[src/rtl/sram_load_pkg.sv]
// sram_load_pkg: shared types and constants for the SRAM load path.
//   ldState_e : load-unit FSM states (IDLE, READ, DRAIN, RESP)
//   ldMode_e  : extension mode carried on req_mode (AUTO, SIGNED, ZERO, RSVD)
//   SIZE_HALF / SIZE_FULL : encodings of req_size
package sram_load_pkg;

  typedef enum logic [1:0] {
    IDLE  = 2'd0,
    READ  = 2'd1,
    DRAIN = 2'd2,
    RESP  = 2'd3
  } ldState_e;

  typedef enum logic [1:0] {
    AUTO   = 2'b00,
    SIGNED = 2'b01,
    ZERO   = 2'b10,
    RSVD   = 2'b11
  } ldMode_e;

  localparam logic SIZE_HALF = 1'b0;
  localparam logic SIZE_FULL = 1'b1;

endpackage

[src/rtl/sram_load_unit_extender.sv]
// mem_extender: widens one MEM_W SRAM word to DATA_W, either by replicating
// the word's top bit (signExt=1) or by zero-filling (signExt=0).
// Ports:
//   memData  in  MEM_W   raw SRAM word
//   signExt  in  1       1 = sign-extend, 0 = zero-extend
//   extData  out DATA_W  extended word
module mem_extender #(
  parameter int MEM_W  = 16,
  parameter int DATA_W = 32
) (
  input  logic [MEM_W-1:0]  memData,
  input  logic              signExt,
  output logic [DATA_W-1:0] extData
);

  if (DATA_W > MEM_W) begin : gExt
    assign extData = {{(DATA_W-MEM_W){signExt & memData[MEM_W-1]}}, memData};
  end else begin : gPass
    // Equal widths: nothing to fill.
    assign extData = memData[DATA_W-1:0];
  end

endmodule

[src/rtl/sram_load_unit.sv]
// sram_load_unit: load path between the CPU memory stage and a narrow
// synchronous data SRAM. One request per handshake; a half load reads one
// SRAM word and extends it, a full load reads DATA_W/MEM_W consecutive words
// and packs them little-endian. Requests past the legal region or with the
// reserved mode return rsp_err=1 / rsp_data=0 without touching the SRAM.
// Ports:
//   clk, rst_n                    clock, async active-low reset
//   req_valid/req_ready           request handshake
//   req_addr, req_size, req_mode  first-beat word address, half/full, mode
//   sram_rd_en, sram_addr         registered SRAM read strobe and address
//   sram_rdata                    SRAM data, valid the cycle after a read
//   rsp_valid/rsp_ready           response handshake
//   rsp_data, rsp_err             result and illegal-request flag
module sram_load_unit
  import sram_load_pkg::*;
#(
  parameter int DATA_W     = 32,
  parameter int MEM_W      = 16,
  parameter int ADDR_W     = 11,
  parameter int SIGNED_END = 5,
  parameter int ZERO_END   = 9
) (
  input  logic              clk,
  input  logic              rst_n,
  input  logic              req_valid,
  output logic              req_ready,
  input  logic [ADDR_W-1:0] req_addr,
  input  logic              req_size,
  input  logic [1:0]        req_mode,
  output logic              sram_rd_en,
  output logic [ADDR_W-1:0] sram_addr,
  input  logic [MEM_W-1:0]  sram_rdata,
  output logic              rsp_valid,
  input  logic              rsp_ready,
  output logic [DATA_W-1:0] rsp_data,
  output logic              rsp_err
);

  localparam int BEATS = DATA_W / MEM_W;
  localparam int BW    = $clog2(BEATS + 1);
  localparam int AW1   = ADDR_W + 1;

  if ((DATA_W % MEM_W) != 0 || DATA_W < MEM_W) begin : gChkWidth
    $error("sram_load_unit: DATA_W must be a positive multiple of MEM_W");
  end
  if (SIGNED_END < 0 || SIGNED_END > ZERO_END || ZERO_END > (1 << ADDR_W)) begin : gChkRegion
    $error("sram_load_unit: need 0 <= SIGNED_END <= ZERO_END <= 2**ADDR_W");
  end

  ldState_e          state;
  ldMode_e           modeQ;
  logic              sizeQ;
  logic [ADDR_W-1:0] baseAddr;
  logic [BW-1:0]     nBeatsQ, beat, capCnt;
  logic              rdPend;   // SRAM data for an issued beat is on sram_rdata
  logic [DATA_W-1:0] capReg, capNext, extData, result;
  logic [BW-1:0]     reqBeats;
  logic [AW1-1:0]    lastAddr;
  logic              reqIllegal, signSel, lastIssue;

  assign req_ready = (state == IDLE);
  assign rsp_valid = (state == RESP);

  // Last-beat address is formed one bit wider so a request running off the
  // top of the address space is caught instead of wrapping to a low address.
  always_comb begin
    reqBeats   = (req_size == SIZE_FULL) ? BW'(BEATS) : BW'(1);
    lastAddr   = {1'b0, req_addr} + AW1'(reqBeats) - AW1'(1);
    reqIllegal = (req_mode == RSVD) || (lastAddr >= AW1'(ZERO_END));
  end

  assign lastIssue = (beat == nBeatsQ - BW'(1));

  // Merge the beat currently on sram_rdata into its little-endian slot.
  always_comb begin
    capNext = capReg;
    capNext[int'(capCnt)*MEM_W +: MEM_W] = sram_rdata;
  end

  assign signSel = (modeQ == SIGNED) ||
                   (modeQ == AUTO && {1'b0, baseAddr} < AW1'(SIGNED_END));

  mem_extender #(.MEM_W(MEM_W), .DATA_W(DATA_W)) uExt (
    .memData (capNext[MEM_W-1:0]),
    .signExt (signSel),
    .extData (extData)
  );

  assign result = (sizeQ == SIZE_FULL) ? capNext : extData;

  // The first read is launched on the accept edge so each READ cycle shows
  // the read for its own beat; the final beat's data lands during DRAIN.
  always_ff @(posedge clk or negedge rst_n) begin
    if (!rst_n) begin
      state      <= IDLE;
      modeQ      <= AUTO;
      sizeQ      <= SIZE_HALF;
      baseAddr   <= '0;
      nBeatsQ    <= '0;
      beat       <= '0;
      capCnt     <= '0;
      rdPend     <= 1'b0;
      capReg     <= '0;
      sram_rd_en <= 1'b0;
      sram_addr  <= '0;
      rsp_data   <= '0;
      rsp_err    <= 1'b0;
    end else begin
      rdPend <= sram_rd_en;
      if (rdPend) begin
        capReg <= capNext;
        capCnt <= capCnt + BW'(1);
      end
      unique case (state)
        IDLE: if (req_valid) begin
          baseAddr <= req_addr;
          sizeQ    <= req_size;
          modeQ    <= ldMode_e'(req_mode);
          nBeatsQ  <= reqBeats;
          beat     <= '0;
          capCnt   <= '0;
          capReg   <= '0;
          if (reqIllegal) begin
            rsp_err  <= 1'b1;
            rsp_data <= '0;
            state    <= RESP;
          end else begin
            rsp_err    <= 1'b0;
            sram_rd_en <= 1'b1;
            sram_addr  <= req_addr;
            state      <= READ;
          end
        end
        READ: begin
          if (lastIssue) begin
            sram_rd_en <= 1'b0;
            state      <= DRAIN;
          end else begin
            sram_addr <= baseAddr + ADDR_W'(beat + BW'(1));
            beat      <= beat + BW'(1);
          end
        end
        DRAIN: begin
          rsp_data <= result;
          state    <= RESP;
        end
        RESP: if (rsp_ready) state <= IDLE;
        default: state <= IDLE;
      endcase
    end
  end

endmodule

[config.mk]
export PLATFORM = asap7
export DESIGN_NAME = sram_load_unit
export DESIGN_NICKNAME = d
export VERILOG_FILES = /design/src/rtl/sram_load_pkg.sv /design/src/rtl/sram_load_unit_extender.sv /design/src/rtl/sram_load_unit.sv
export SDC_FILE = /design/constraint.sdc
export NUM_CORES = 1
export LEC_CHECK = 0
export ABC_AREA = 1
export BUFFER_PORTS_ARGS = -buffer_cell BUFx3_ASAP7_75t_R
export CAP_MARGIN = 40
export CORE_ASPECT_RATIO = 0.75
export CORE_UTILIZATION = 31
export CORNER = BC
export DETAILED_ROUTE_END_ITERATION = 16
export PLACE_DENSITY = 0.56
export SKIP_CTS_REPAIR_TIMING = 1
export SYNTH_ARGS = -nofsm -noshare
export SYNTH_HDL_FRONTEND = slang
export SYNTH_SLANG_ARGS = --single-unit
export TNS_END_PERCENT = 50
[constraint.sdc]
# times in ps, capacitances in fF
create_clock -name clk -period 610 [get_ports clk]
set_input_delay 91.5 -clock clk [delete_from_list [all_inputs] [get_ports clk]]
set_output_delay 91.5 -clock clk [all_outputs]
set_load 5 [all_outputs]
; Word level (Yosys, flattened, before mapping)
; Cells that the tools add are included.
[op_classes]
addsub = 8
mul = 0
div_mod_pow = 0
order_cmp = 2
n_eq_ne = 12
shifts = 2
muxes = 29
bitwise = 1
n_reduce_logical = 13
[ops]
columns = cell, count
row1 = 32-bit 2-to-1 mux, 6
row2 = 32-bit one-hot mux with 2 select lines, 1
row3 = 11-bit 2-to-1 mux, 3
row4 = 6-bit negator with 33-bit output, 1
row5 = "16-bit by 33-bit variable shift with 32-bit output, first input constant", 1
row6 = 16-bit by 33-bit indexed part select with 32-bit output, 1
row7 = 32-bit bitwise mux, 1
row8 = 11-bit one-hot mux with 2 select lines, 1
row9 = 2-bit 2-to-1 mux, 10
row10 = 11-bit by 2-bit adder with 12-bit output, 1
row11 = "12-bit by 4-bit >= comparator with 1-bit output, second input constant", 1
row12 = "12-bit by 1-bit subtractor with 12-bit output, second input constant", 1
row13 = 11-bit by 3-bit adder with 11-bit output, 1
row14 = "11-bit by 3-bit less-than comparator with 1-bit output, second input constant", 1
row15 = 3-bit AND reduction, 3
row16 = "2-bit inequality test, second input constant", 4
row17 = 2-bit one-hot mux with 4 select lines, 1
row18 = 4-bit AND reduction, 2
row19 = "2-bit == test, second input constant", 3
row20 = "2-bit by 1-bit adder with 2-bit output, second input constant", 2
row21 = "2-bit by 1-bit == test with 1-bit output, second input constant", 2
row22 = 2-bit zero test, 2
row23 = 1-bit 2-to-1 mux, 4
row24 = "2-bit by 1-bit inequality test with 1-bit output, second input constant", 2
row25 = other kinds (10), 12
[word_totals]
register_bits = 100
latch_bits = 0
ramBits = 0
romBits = 0
in_bits = 34
out_inout_bits = 47
word_cells = 80
memories = 0

; Longest topological paths before layout
; Gate-level depths: netlist of run 1.
[depth]
word_depth = 8
ltp_mapped = 12
mapped_depth_nobuf = 11

; By module
; A second synthesis of run 1 with hierarchy kept.
[hier_totals]
cells_unflattened = 739
area_unflattened_um2 = 95.222
[by_module_without_submodules]
columns = mod, n_inst, cells_each, area_each_um2, seq_area_each_um2
row1 = sram_load_unit, 1, 707, 92.816, 37.529
row2 = mem_extender, 1, 32, 2.406, 0.000

; Least setup slack after synthesis of run 1
; OpenSTA, ideal clock, no wires.
[synth_path]
path_type = input-to-reg
start = input port req_addr[6]
end = register rsp_data[10]
setup_ps = 15.3
t_arrival_ps = 262.3
t_required_ps = 594.7
slack_ps = 332.5
cell_stages = 11
path_buffers = 2
path_cell_list = BUFx6f -> XOR2x2 -> NOR2x1 -> NAND2x1 -> OAI21x1 -> XOR2x2 -> NAND2x2 -> NOR2x2 -> AOI21x1 -> BUFx6f -> OAI21x1
[synth_between]
elab_chain_len = 6
[synth_lines]
columns = item, line
row1 = "start, declared", sram_load_unit.sv:27  ; input logic [ADDR_W-1:0] req_addr,
row2 = 11-bit by 2-bit adder with 12-bit output, sram_load_unit.sv:68  ; lastAddr = {1'b0, req_addr} + AW1'(reqBeats) - AW1'(1);
row3 = 12-bit by 1-bit subtractor with 12-bit output, sram_load_unit.sv:68
row4 = 12-bit by 4-bit >= comparator with 1-bit output, sram_load_unit.sv:69  ; reqIllegal = (req_mode == RSVD) || (lastAddr >= AW1'(ZERO_END));
row5 = 1-bit logical OR, sram_load_unit.sv:69
row6 = 2-bit by 1-bit inequality test with 1-bit output (no line), n/a
row7 = 3-bit AND reduction (no line), n/a
row8 = "end signal, assigned", sram_load_unit.sv:144  ; rsp_data <= result;
row9 = "end, declared", sram_load_unit.sv:35  ; output logic [DATA_W-1:0] rsp_data,
; Every way passes these cells.
; A chain may end at the register's enable or synchronous reset.

; Final worst setup path of run 1
[layout_path]
start = register state[1]
end = register beat[0]
[layout_between]
elab_chain_len = 3
elab_cells_between_ends = 7
cone_classes = eq/ne: 3 / mux: 1 / reduce/logical: 3
[layout_lines]
columns = item, line
row1 = "start, declared", sram_load_unit.sv:50  ; ldState_e state;
row2 = "start signal, assigned", sram_load_unit.sv:95  ; state <= IDLE;
row3 = "start signal, assigned", sram_load_unit.sv:126  ; state <= RESP;
row4 = "start signal, assigned", sram_load_unit.sv:131  ; state <= READ;
row5 = 2-bit by 1-bit == test with 1-bit output or 2-bit zero test (tied branches), sram_load_unit.sv:114  ; unique case (state)
row6 = 2-bit inequality test (no line) or 2-bit nonzero test (tied branches), n/a
row7 = 3-bit AND reduction (no line), n/a
row8 = "end signal, assigned", sram_load_unit.sv:140  ; beat <= beat + BW'(1);
row9 = "end, declared", sram_load_unit.sv:54  ; logic [BW-1:0] nBeatsQ, beat, capCnt;
; Parallel ways exist; a longest one is shown, timed or not.

==> results of run 1 <==
==> cells by family (layout without fill, tap and decap cells) <==
| kind of cell | count (synthesis) | count (layout) | synth area share [%] |
|---|---|---|---|
| other | 1 | 99 | 0.04976 |
| AND/OR/NAND/NOR | 201 | 201 | 21.78 |
| adder cells (fa/ha/maj) | 1 | 1 | 0.2322 |
| buffers and inverters | 119 | 184 | 8.061 |
| flip-flops | 99 | 99 | 42.69 |
| AO/OA/AOI/OAI | 198 | 198 | 23.70 |
| XOR/XNOR | 19 | 19 | 3.483 |
==> where the power goes <==
| group | internal [mW] | switching [mW] | total, mW |
|---|---|---|---|
| clock network | 0.0457 | 0.0963 | 0.142 |
| logic | 0.301 | 0.465 | 0.766 |
| registers | 0.365 | 0.0951 | 0.460 |
| total | 0.711 | 0.656 | 1.37 |
==> layout by cell type (no fill, tap or decap), drive strengths merged <==
| cell | instances |
|---|---|
| AND2 | 11 |
| AND3 | 4 |
| AND4 | 3 |
| AO21 | 78 |
| AOI21 | 28 |
| AOI211 | 1 |
| BUF | 98 |
| CKINVDC | 3 |
| DFFASRHQN | 99 |
| FA | 1 |
| INV | 83 |
| NAND2 | 68 |
| NAND3 | 14 |
| NOR2 | 95 |
| NOR3 | 2 |
| OA21 | 5 |
| OA211 | 15 |
| OAI21 | 70 |
| OAI22 | 1 |
| OR3 | 2 |
| OR4 | 1 |
| OR5 | 1 |
| TIEHI | 99 |
| XNOR2 | 3 |
| XOR2 | 16 |
==> registers in the layout, summed over array words and instances, names as in the netlist <==
register	flops
baseAddr	11
beat	2
capCnt	2
capReg	32
modeQ	2
nBeatsQ	1
rdPend	1
rsp_data	32
rsp_err	1
sizeQ	1
sram_addr	11
sram_rd_en	1
state	2
==> final timing paths <==
path,from,endpoint,cells past startpoint
max in group asynchronous,rst_n,capCnt[1],3
min in group asynchronous,rst_n,rsp_data[26],1
worst max register to register,state[1],beat[0],6
worst max-delay path,state[1],beat[0],6
worst min-delay path,sram_rd_en,rdPend,1
worst min register to register,sram_rd_en,rdPend,1
==> layer usage <==
layer	share of wire (%)	track usage [%]
M5	3.1	1.765
M6	0	0
M7	0	0
M3	41	10.24
M4	7.6	1.909
M2	48	18.21
==> cell usage after synthesis, drive strengths merged <==
cell and number:
AOI21 28, XOR2 16, NAND2 68, FA 1
NOR2 95, DFFASRHQN 99, AND4 3, OR5 1
XNOR2 3, OA211 15, OAI22 1, AND3 4
OR3 2, NAND3 14, OAI21 70, OR4 1
INV 79, AND2 11, AO21 78, OA21 5
TIEHI 1, AOI211 1, BUF 40, NOR3 2
==> through the flow <==
step / total power [mW] / std cells / util, % / instance area [um^2]
floorplan: 1.098 / 736 / - / 92.19
global placement: 1.233 / 887 / 35.73 / 99.11
detailed placement: 1.237 / 891 / 36.03 / 99.96
CTS: 1.378 / 907 / 36.85 / 102.2
global route: 1.424 / 907 / 36.85 / 102.2
finish: 1.368 / 907 / 36.85 / 102.2
==> layout make-up <==
| type | instances | area [um^2] | area share [%] |
|---|---|---|---|
| multi-input combinational | 419 | 43.24 | 42.30 |
| sequential | 99 | 37.53 | 36.71 |
| clock inverter | 7 | 1.356 | 1.326 |
| timing repair buffer | 89 | 8.281 | 8.100 |
| tie | 99 | 4.330 | 4.236 |
| clock buffer | 9 | 0.9185 | 0.8985 |
| tap | 106 | 3.091 | 3.023 |
| inverter | 79 | 3.485 | 3.408 |
==> reports/qor.yml, run 1 <==
placement:
  pre_cts_slack_ps: 201.0
  hpwlAfterDp_um: 1377
  place.port_buffers: 80
  place_congestion: 0.5506
setup_path:
  crit_top_cell: "INVx1_ASAP7_75t_R"
  timing.critical_path.fanout_max: 46
  nature_of_the_critical_path_startpoint: "flop"
  worstPathCellList: "AND3x1 > BUFx3 > INVx1 > AND2x2 > INVx1 > OA21x2"
  cp_slowest_stage_delay_ps: 74
  cp_slowest_cell: "INVx1_ASAP7_75t_R"
  critical_path_buf_inv_count: 3
  critPathTopFamily: "buffers and inverters"
  class_of_the_most_critical_setup_path: "flop to flop"
  timing.critical_path.to_type: "flop"
  worst-r2r-setup-slack_ps: 211
  critical_path_required_ps: 648
  arrival_time_of_the_worst_setup_path_ps: 436
die:
  fp.dieW_um: 21.44
  die_area_um2: 355.6
  ioPinCount: 81
  placeableCoreArea_um2: 277.4
  die_height_um: 16.58
  start_util_pct: 31.69
  rows: 53
logic_synthesis:
  synth_seq_cells: 99
  synth_top_area_share_pct: 42.69
  syn_avg_cell_area_um2: 0.1378
  syn-instance-count: 638
  yosys_warnings: 1
  synth.cell_area_um2: 87.90
  synth_top_cell_by_area: "DFFASRHQNx1_ASAP7_75t_R"
  netlist_top_cells_area: "DFFASRHQNx1_ASAP7_75t_R 43%, OAI21x1_ASAP7_75t_R 9.3%, NOR2x1_ASAP7_75t_R 9.3%"
  synthDistinctLibCells: 32
  yosysSeqAreaShare_pct: 42.69
route:
  vias: 5974
  drtIter0Drc: 115
  route.detailed.vias_per_inst: 6.587
  route.m4.wl_um: 142
  drt_first_pass_iters: 4
  drtAntennaViolNets: 0
  drt-wirelength-per-cell_um: 2.053
  drc: 0
  wl_m3_um: 766
  wl_m2_um: 894
  drt_wl_total_um: 1862
layout:
  synthToLayoutAreaGrowth_pct: 16.30
  antenna-diode-count: 0
  nets: 831
  fill_cells: 1425
  post_route_cells_drive_above_1_share_pct: 20.22
grt:
  maximum_number_of_pins_on_one_net_before_global_route_repair: 51
  global_route_wire_length_before_repair_um: 2926
  grt_use_total_pct: 6.461
  first_global_vias: 5314
  total_global_routing_overflow: 0
timing:
  timing.setup.tns_ps: 0
  unrepaired_setup_endpoints_after_global_routing: "no"
  holdWs_ps: 36.80
  hold_violations: 0
  timing.final.crit_share_pct: 65.38
  finalWorstPathRequiredPeriod_ps: 398.8
  finalSetupViolations: 0
  fmax_mhz: 2508
  maxSlewViolCount: 0
  worst_slew_margin_rel_pct: 49.69
  setup_slack_ps: 211.2
  final_setup_skew_ps: 3.467
  max_slew.worst_pin.slew_ps: 161.0
pwr:
  power_leakage_nw: 47.17
  irDropWorstVdd_mv: 2.672
  cellPowerDensity_nw_per_um2: 13380
cts:
  cts_tree: "done"
  cts.clk_slew.worst_paths_ps: 23
  cts_sinks: 99
  clock_path_buffers: 2
  clock-root-buffer: "BUFx4_ASAP7_75t_R"
  tritoncts.num_buffers: 9
  h-tree-depth: 3
  worst_skew_pair.late_latency_ps: 51
run:
  max_cap_violations: 0
min_path:
  hold_path_class: "flop to flop"
run_status:
  status: "completed"
No activity file was read; power rests on OpenSTA's default activity.
==> run 2: changes to the inputs <==
Clock period 610 ps to 390 ps, I/O delays scaled along.
==> run 2 against run 1 <==
Against the previous run: combinational power rose by 59%; critical path depth rose by 2; via count fell by 1.5%; first-iteration DRC count rose by 8.7%; clock power rose by 72%.
==> reports/qor.yml, run 2 (synthesis gave the netlist of run 1 again) <==
die:
  rows: 53
  start_util_pct: 31.69
  die_area_um2: 355.6
  placeableCoreArea_um2: 277.4
  ioPinCount: 81
  fp.dieW_um: 21.44
  die_height_um: 16.58
timing:
  unrepaired_setup_endpoints_after_global_routing: "no"
  timing.setup.tns_ps: 0
  final_setup_skew_ps: 4.106
  finalSetupViolations: 0
  hold_violations: 0
  fmax_mhz: 3253
  worst_slew_margin_rel_pct: 48.11
  max_slew.worst_pin.slew_ps: 166.0
  finalWorstPathRequiredPeriod_ps: 307.4
  holdWs_ps: 9.090
  maxSlewViolCount: 0
  timing.final.crit_share_pct: 78.83
placement:
  place_congestion: 0.5460
  hpwlAfterDp_um: 1391
  dpl.cell_count: 895
  place.port_buffers: 80
layout:
  post_route_cells_drive_above_1_share_pct: 20.62
  reg.largest.list: "capReg: 32 flops, rsp_data: 32 flops"
  antenna-diode-count: 0
  stdcell_count: 911
  mostFrequentLayoutCells: "99 x DFFASRHQNx1_ASAP7_75t_R, 99 x TIEHIx1_ASAP7_75t_R, 93 x NOR2x1_ASAP7_75t_R"
  synthToLayoutAreaGrowth_pct: 16.90
  nets: 835
  fill_cells: 1396
cts:
  cts_tree: "done"
  h-tree-depth: 3
  clock-root-buffer: "BUFx4_ASAP7_75t_R"
  clock_path_buffers: 2
  worst_skew_pair.late_latency_ps: 52
  cts_sinks: 99
  tritoncts.num_buffers: 9
  cts.clk_slew.worst_paths_ps: 27
setup_path:
  critPathTopFamily: "simple AND/OR/NAND/NOR gates"
  timing.critical_path.to_type: "flop"
  class_of_the_most_critical_setup_path: "flop to flop"
  timing.critical_path.fanout_max: 19
  cp_slowest_stage_delay_ps: 68
  critical_path_buf_inv_count: 2
  cp_slowest_cell: "DFFASRHQNx1_ASAP7_75t_R"
  nature_of_the_critical_path_startpoint: "flop"
  arrival_time_of_the_worst_setup_path_ps: 354
  crit_top_cell: "NAND2x1_ASAP7_75t_R"
  worstPathCellList: "NOR2x2 > INVx2 > NOR2x1 > NAND2x1 > AND2x2 > INVx1 > NAND3x1 > NAND2x1"
  critical_path_required_ps: 437
pwr:
  irDropWorstVdd_mv: 4.973
  cellPowerDensity_nw_per_um2: 21170
  power_leakage_nw: 47.64
min_path:
  hold_path_class: "primary input to async pin"
grt:
  global_route_wire_length_before_repair_um: 2906
  total_global_routing_overflow: 0
  maximum_number_of_pins_on_one_net_before_global_route_repair: 46
  first_global_vias: 5276
  grt_use_total_pct: 6.444
route:
  drtIter0Drc: 125
  route.detailed.vias_per_inst: 6.462
  drt_wl_total_um: 1874
  vias: 5887
  drt_first_pass_iters: 4
  drt-wirelength-per-cell_um: 2.057
  drtAntennaViolNets: 0
  drc: 0
run:
  max_cap_violations: 0
run_status:
  status: "completed"
## run 2: final cells by class
type	instances	area (um^2)	area share (%)
tap	106	3.091	3.008
clock inverter	6	1.268	1.234
multi-input combinational	419	43.24	42.08
inverter	79	3.485	3.391
tie	99	4.330	4.214
timing repair buffer	93	8.661	8.428
sequential	99	37.53	36.52
clock buffer	10	1.152	1.121
## run 2: final timing paths
| check | slack [ps] | end | cells after the start | from |
|---|---|---|---|---|
| max in group asynchronous | 290 | capCnt[1] | 3 | rst_n |
| worst min register to register | 33 | rdPend | 1 | sram_rd_en |
| worst min-delay path | 9 | rsp_data[24] | 1 | rst_n |
| min in group clk | 18 | modeQ[1] | 2 | req_mode[1] |
| worst max-delay path | 83 | sram_addr[1] | 8 | state[0] |
| worst max register to register | 83 | sram_addr[1] | 8 | state[0] |
## run 2: routing by layer
layer	wire length, um	share of wire, %	GRT usage, %
M2	913	49	17.98
M3	786	42	10.59
M4	120	6.4	1.635
M5	53	2.8	1.731
M6	0	0	0
M7	0	0	0
## run 2: power breakdown
group	internal (mW)	switching (mW)	total (mW)
Sequential	0.570	0.137	0.707
Combinational	0.480	0.744	1.22
Clock	0.0893	0.155	0.244
Total	1.14	1.04	2.18
## run 2: through the flow
step,util [%],power (mW),cell area (um^2),setup WS [ps]
finish,37.04,2.176,102.8,82.58
global route,37.04,2.262,102.8,69.51
CTS,37.04,2.190,102.8,82.83
detailed placement,36.17,1.948,100.3,86.19
global placement,35.90,1.934,99.58,87.04
floorplan,-,1.717,92.19,145.5
==> run 3: changes to the inputs <==
Settings changed: ABC_AREA 1 to 0.
Clock period 390 ps to 310 ps, I/O delays scaled along.
==> run 3 against run 2 <==
Against the previous run: via count is 3.3% lower; clock power is 27% higher; final cell count is 7.0% lower; highest routed layer unchanged; critical path type unchanged; largest power group unchanged.
==> reports/qor.yml, run 3 <==
logic_synthesis:
  syn-instance-count: 574
  syn_avg_cell_area_um2: 0.1465
  synth_top_area_share_pct: 44.63
  synth_async_sr_flop_share_pct: 100.0
  netlist_top_cells_area: "DFFASRHQNx1_ASAP7_75t_R 45%, OA21x2_ASAP7_75t_R 7.9%, OAI22x1_ASAP7_75t_R 5.5%"
  postSynth.topFlopCell: "DFFASRHQNx1_ASAP7_75t_R"
  synthDistinctLibCells: 40
  synth_seq_cells: 99
  synth.most_common_cell: "DFFASRHQNx1_ASAP7_75t_R"
  yosys_warnings: 1
  synth.cell_area_um2: 84.10
  yosysSeqAreaShare_pct: 44.63
  synth_top_cell_by_area: "DFFASRHQNx1_ASAP7_75t_R"
  most_numerous_cell_types_in_the_synthesized_netlist: "99 x DFFASRHQNx1_ASAP7_75t_R, 65 x OA21x2_ASAP7_75t_R, 62 x INVx1_ASAP7_75t_R"
placement:
  post_dp_cell_area_um2: 95.83
  hpwlAfterDp_um: 1323
  dpl.cell_count: 828
  place_congestion: 0.5547
  place.port_buffers: 80
pwr:
  power_leakage_nw: 46.87
  irDropWorstVdd_mv: 5.589
  cellPowerDensity_nw_per_um2: 26660
layout:
  fill_cells: 1313
  regArea_um2: 37.53
  stdcell_count: 847
  multiInputGateArea_um2: 39.66
  post_route_cells_drive_above_1_share_pct: 34.32
  antenna-diode-count: 0
  synthToLayoutAreaGrowth_pct: 17.82
  mostFrequentLayoutCells: "99 x DFFASRHQNx1_ASAP7_75t_R, 99 x TIEHIx1_ASAP7_75t_R, 93 x BUFx3_ASAP7_75t_R"
  nets: 773
  reg.largest.list: "capReg: 32 flops, rsp_data: 32 flops"
  final_area_um2: 99.09
setup_path:
  timing.critical_path.to_type: "flop"
  worst-r2r-setup-slack_ps: 33
  class_of_the_most_critical_setup_path: "flop to flop"
  reg2regPathDepth: 8
  nature_of_the_critical_path_startpoint: "flop"
  critical_path_required_ps: 348
  arrival_time_of_the_worst_setup_path_ps: 315
  timing.critical_path.fanout_max: 5
min_path:
  hold_path_class: "primary input to async pin"
grt:
  global_route_wire_length_before_repair_um: 2824
  total_global_routing_overflow: 0
  maximum_number_of_pins_on_one_net_before_global_route_repair: 55
  first_global_vias: 5061
  grt_use_total_pct: 6.634
timing:
  maxSlewViolCount: 0
  unrepaired_setup_endpoints_after_global_routing: "no"
  worst_slew_margin_rel_pct: 53.73
  max_slew.worst_pin.slew_ps: 148.0
  hold_violations: 0
  fmax_mhz: 3616
  timing.final.crit_share_pct: 89.21
  finalWorstPathRequiredPeriod_ps: 276.5
  final_setup_skew_ps: 5.441
  finalSetupViolations: 0
  timing.setup.tns_ps: 0
run:
  max_cap_violations: 0
route:
  drt_wl_total_um: 1851
  vias: 5695
  drtIter0Drc: 126
  drtAntennaViolNets: 0
  drc: 0
  drt_first_pass_iters: 4
  route.detailed.vias_per_inst: 6.724
  drt-wirelength-per-cell_um: 2.185
cts:
  tritoncts.num_buffers: 9
  worst_skew_pair.late_latency_ps: 54
  cts.clk_slew.worst_paths_ps: 31
  clock-root-buffer: "BUFx4_ASAP7_75t_R"
  h-tree-depth: 3
  cts_tree: "done"
  clock_path_buffers: 2
  cts_sinks: 99
die:
  rows: 52
  fp.dieW_um: 21.02
  placeableCoreArea_um2: 266.1
  start_util_pct: 31.60
  die_area_um2: 341.8
  ioPinCount: 81
  die_height_um: 16.26
run_status:
  status: "completed"
[run 3: layer usage]
layer / wire, um / global-route usage [%]
M2: 907 / 18.42
M3: 745 / 10.79
M4: 150 / 2.233
M5: 48 / 1.431
M6: 0 / 0
M7: 0 / 0
[run 3: cell families after synthesis]
| kind of cell | synth area share [%] |
|---|---|
| AO/OA/AOI/OAI | 27.53 |
| AND/OR/NAND/NOR | 18.03 |
| buffers and inverters | 8.166 |
| flip-flops | 44.63 |
| XOR/XNOR | 1.352 |
| adder cells (fa/ha/maj) | 0.2427 |
| other | 0.05201 |
[run 3: critical path, stage by stage, from the launching register on]
cell and delay (ps):
DFFASRHQNx1_ASAP7_75t_R 57, NAND2x1_ASAP7_75t_R 20, FAx1_ASAP7_75t_R 28, OR5x1_ASAP7_75t_R 49, OR4x1_ASAP7_75t_R 35, OR2x2_ASAP7_75t_R 21
XOR2x2_ASAP7_75t_R 24, AO21x1_ASAP7_75t_R 13, OA21x2_ASAP7_75t_R 15
[run 3: area by class of cell]
cell class              count  area share (%)
clock buffers               9          0.9270
clock inverters             7           1.883
inverters                  62           2.737
multi-input cells         368           40.02
flip-flops and latches     99           37.88
well taps                 104           3.061
tie cells                  99           4.370
repair buffers             99           9.123
[run 3: path summary, 6_finish.rpt]
kind | to | startpoint
hold reg to reg | rsp_data[5] | rsp_data[5]
min in group clk | modeQ[1] | req_mode[1]
setup / recovery | sram_addr[10] | baseAddr[0]
setup reg to reg | sram_addr[10] | baseAddr[0]
hold / removal | rsp_data[1] | rst_n
max in group asynchronous | sram_addr[8] | rst_n
[run 3: power by group]
part           switching [mW]  internal [mW]
Sequential              0.152          0.685
Combinational           0.797          0.698
Clock                   0.211         0.0996
Total                    1.16           1.48
[run 3: metrics by stage]
step / worst slack, ps / util [%] / power [mW] / hold slack, ps
6_report: 33.46 / 37.23 / 2.642 / 4.633
5_1_grt: 26.61 / 37.23 / 2.740 / 0.2990
4_1_cts: 33.05 / 37.06 / 2.652 / 4.906
3_5_place_dp: 38.65 / 36.01 / 2.346 / 38.45
3_3_place_gp: 42.39 / 36.01 / 2.345 / 38.82
2_1_floorplan: 47.09 / - / 2.110 / 29.60
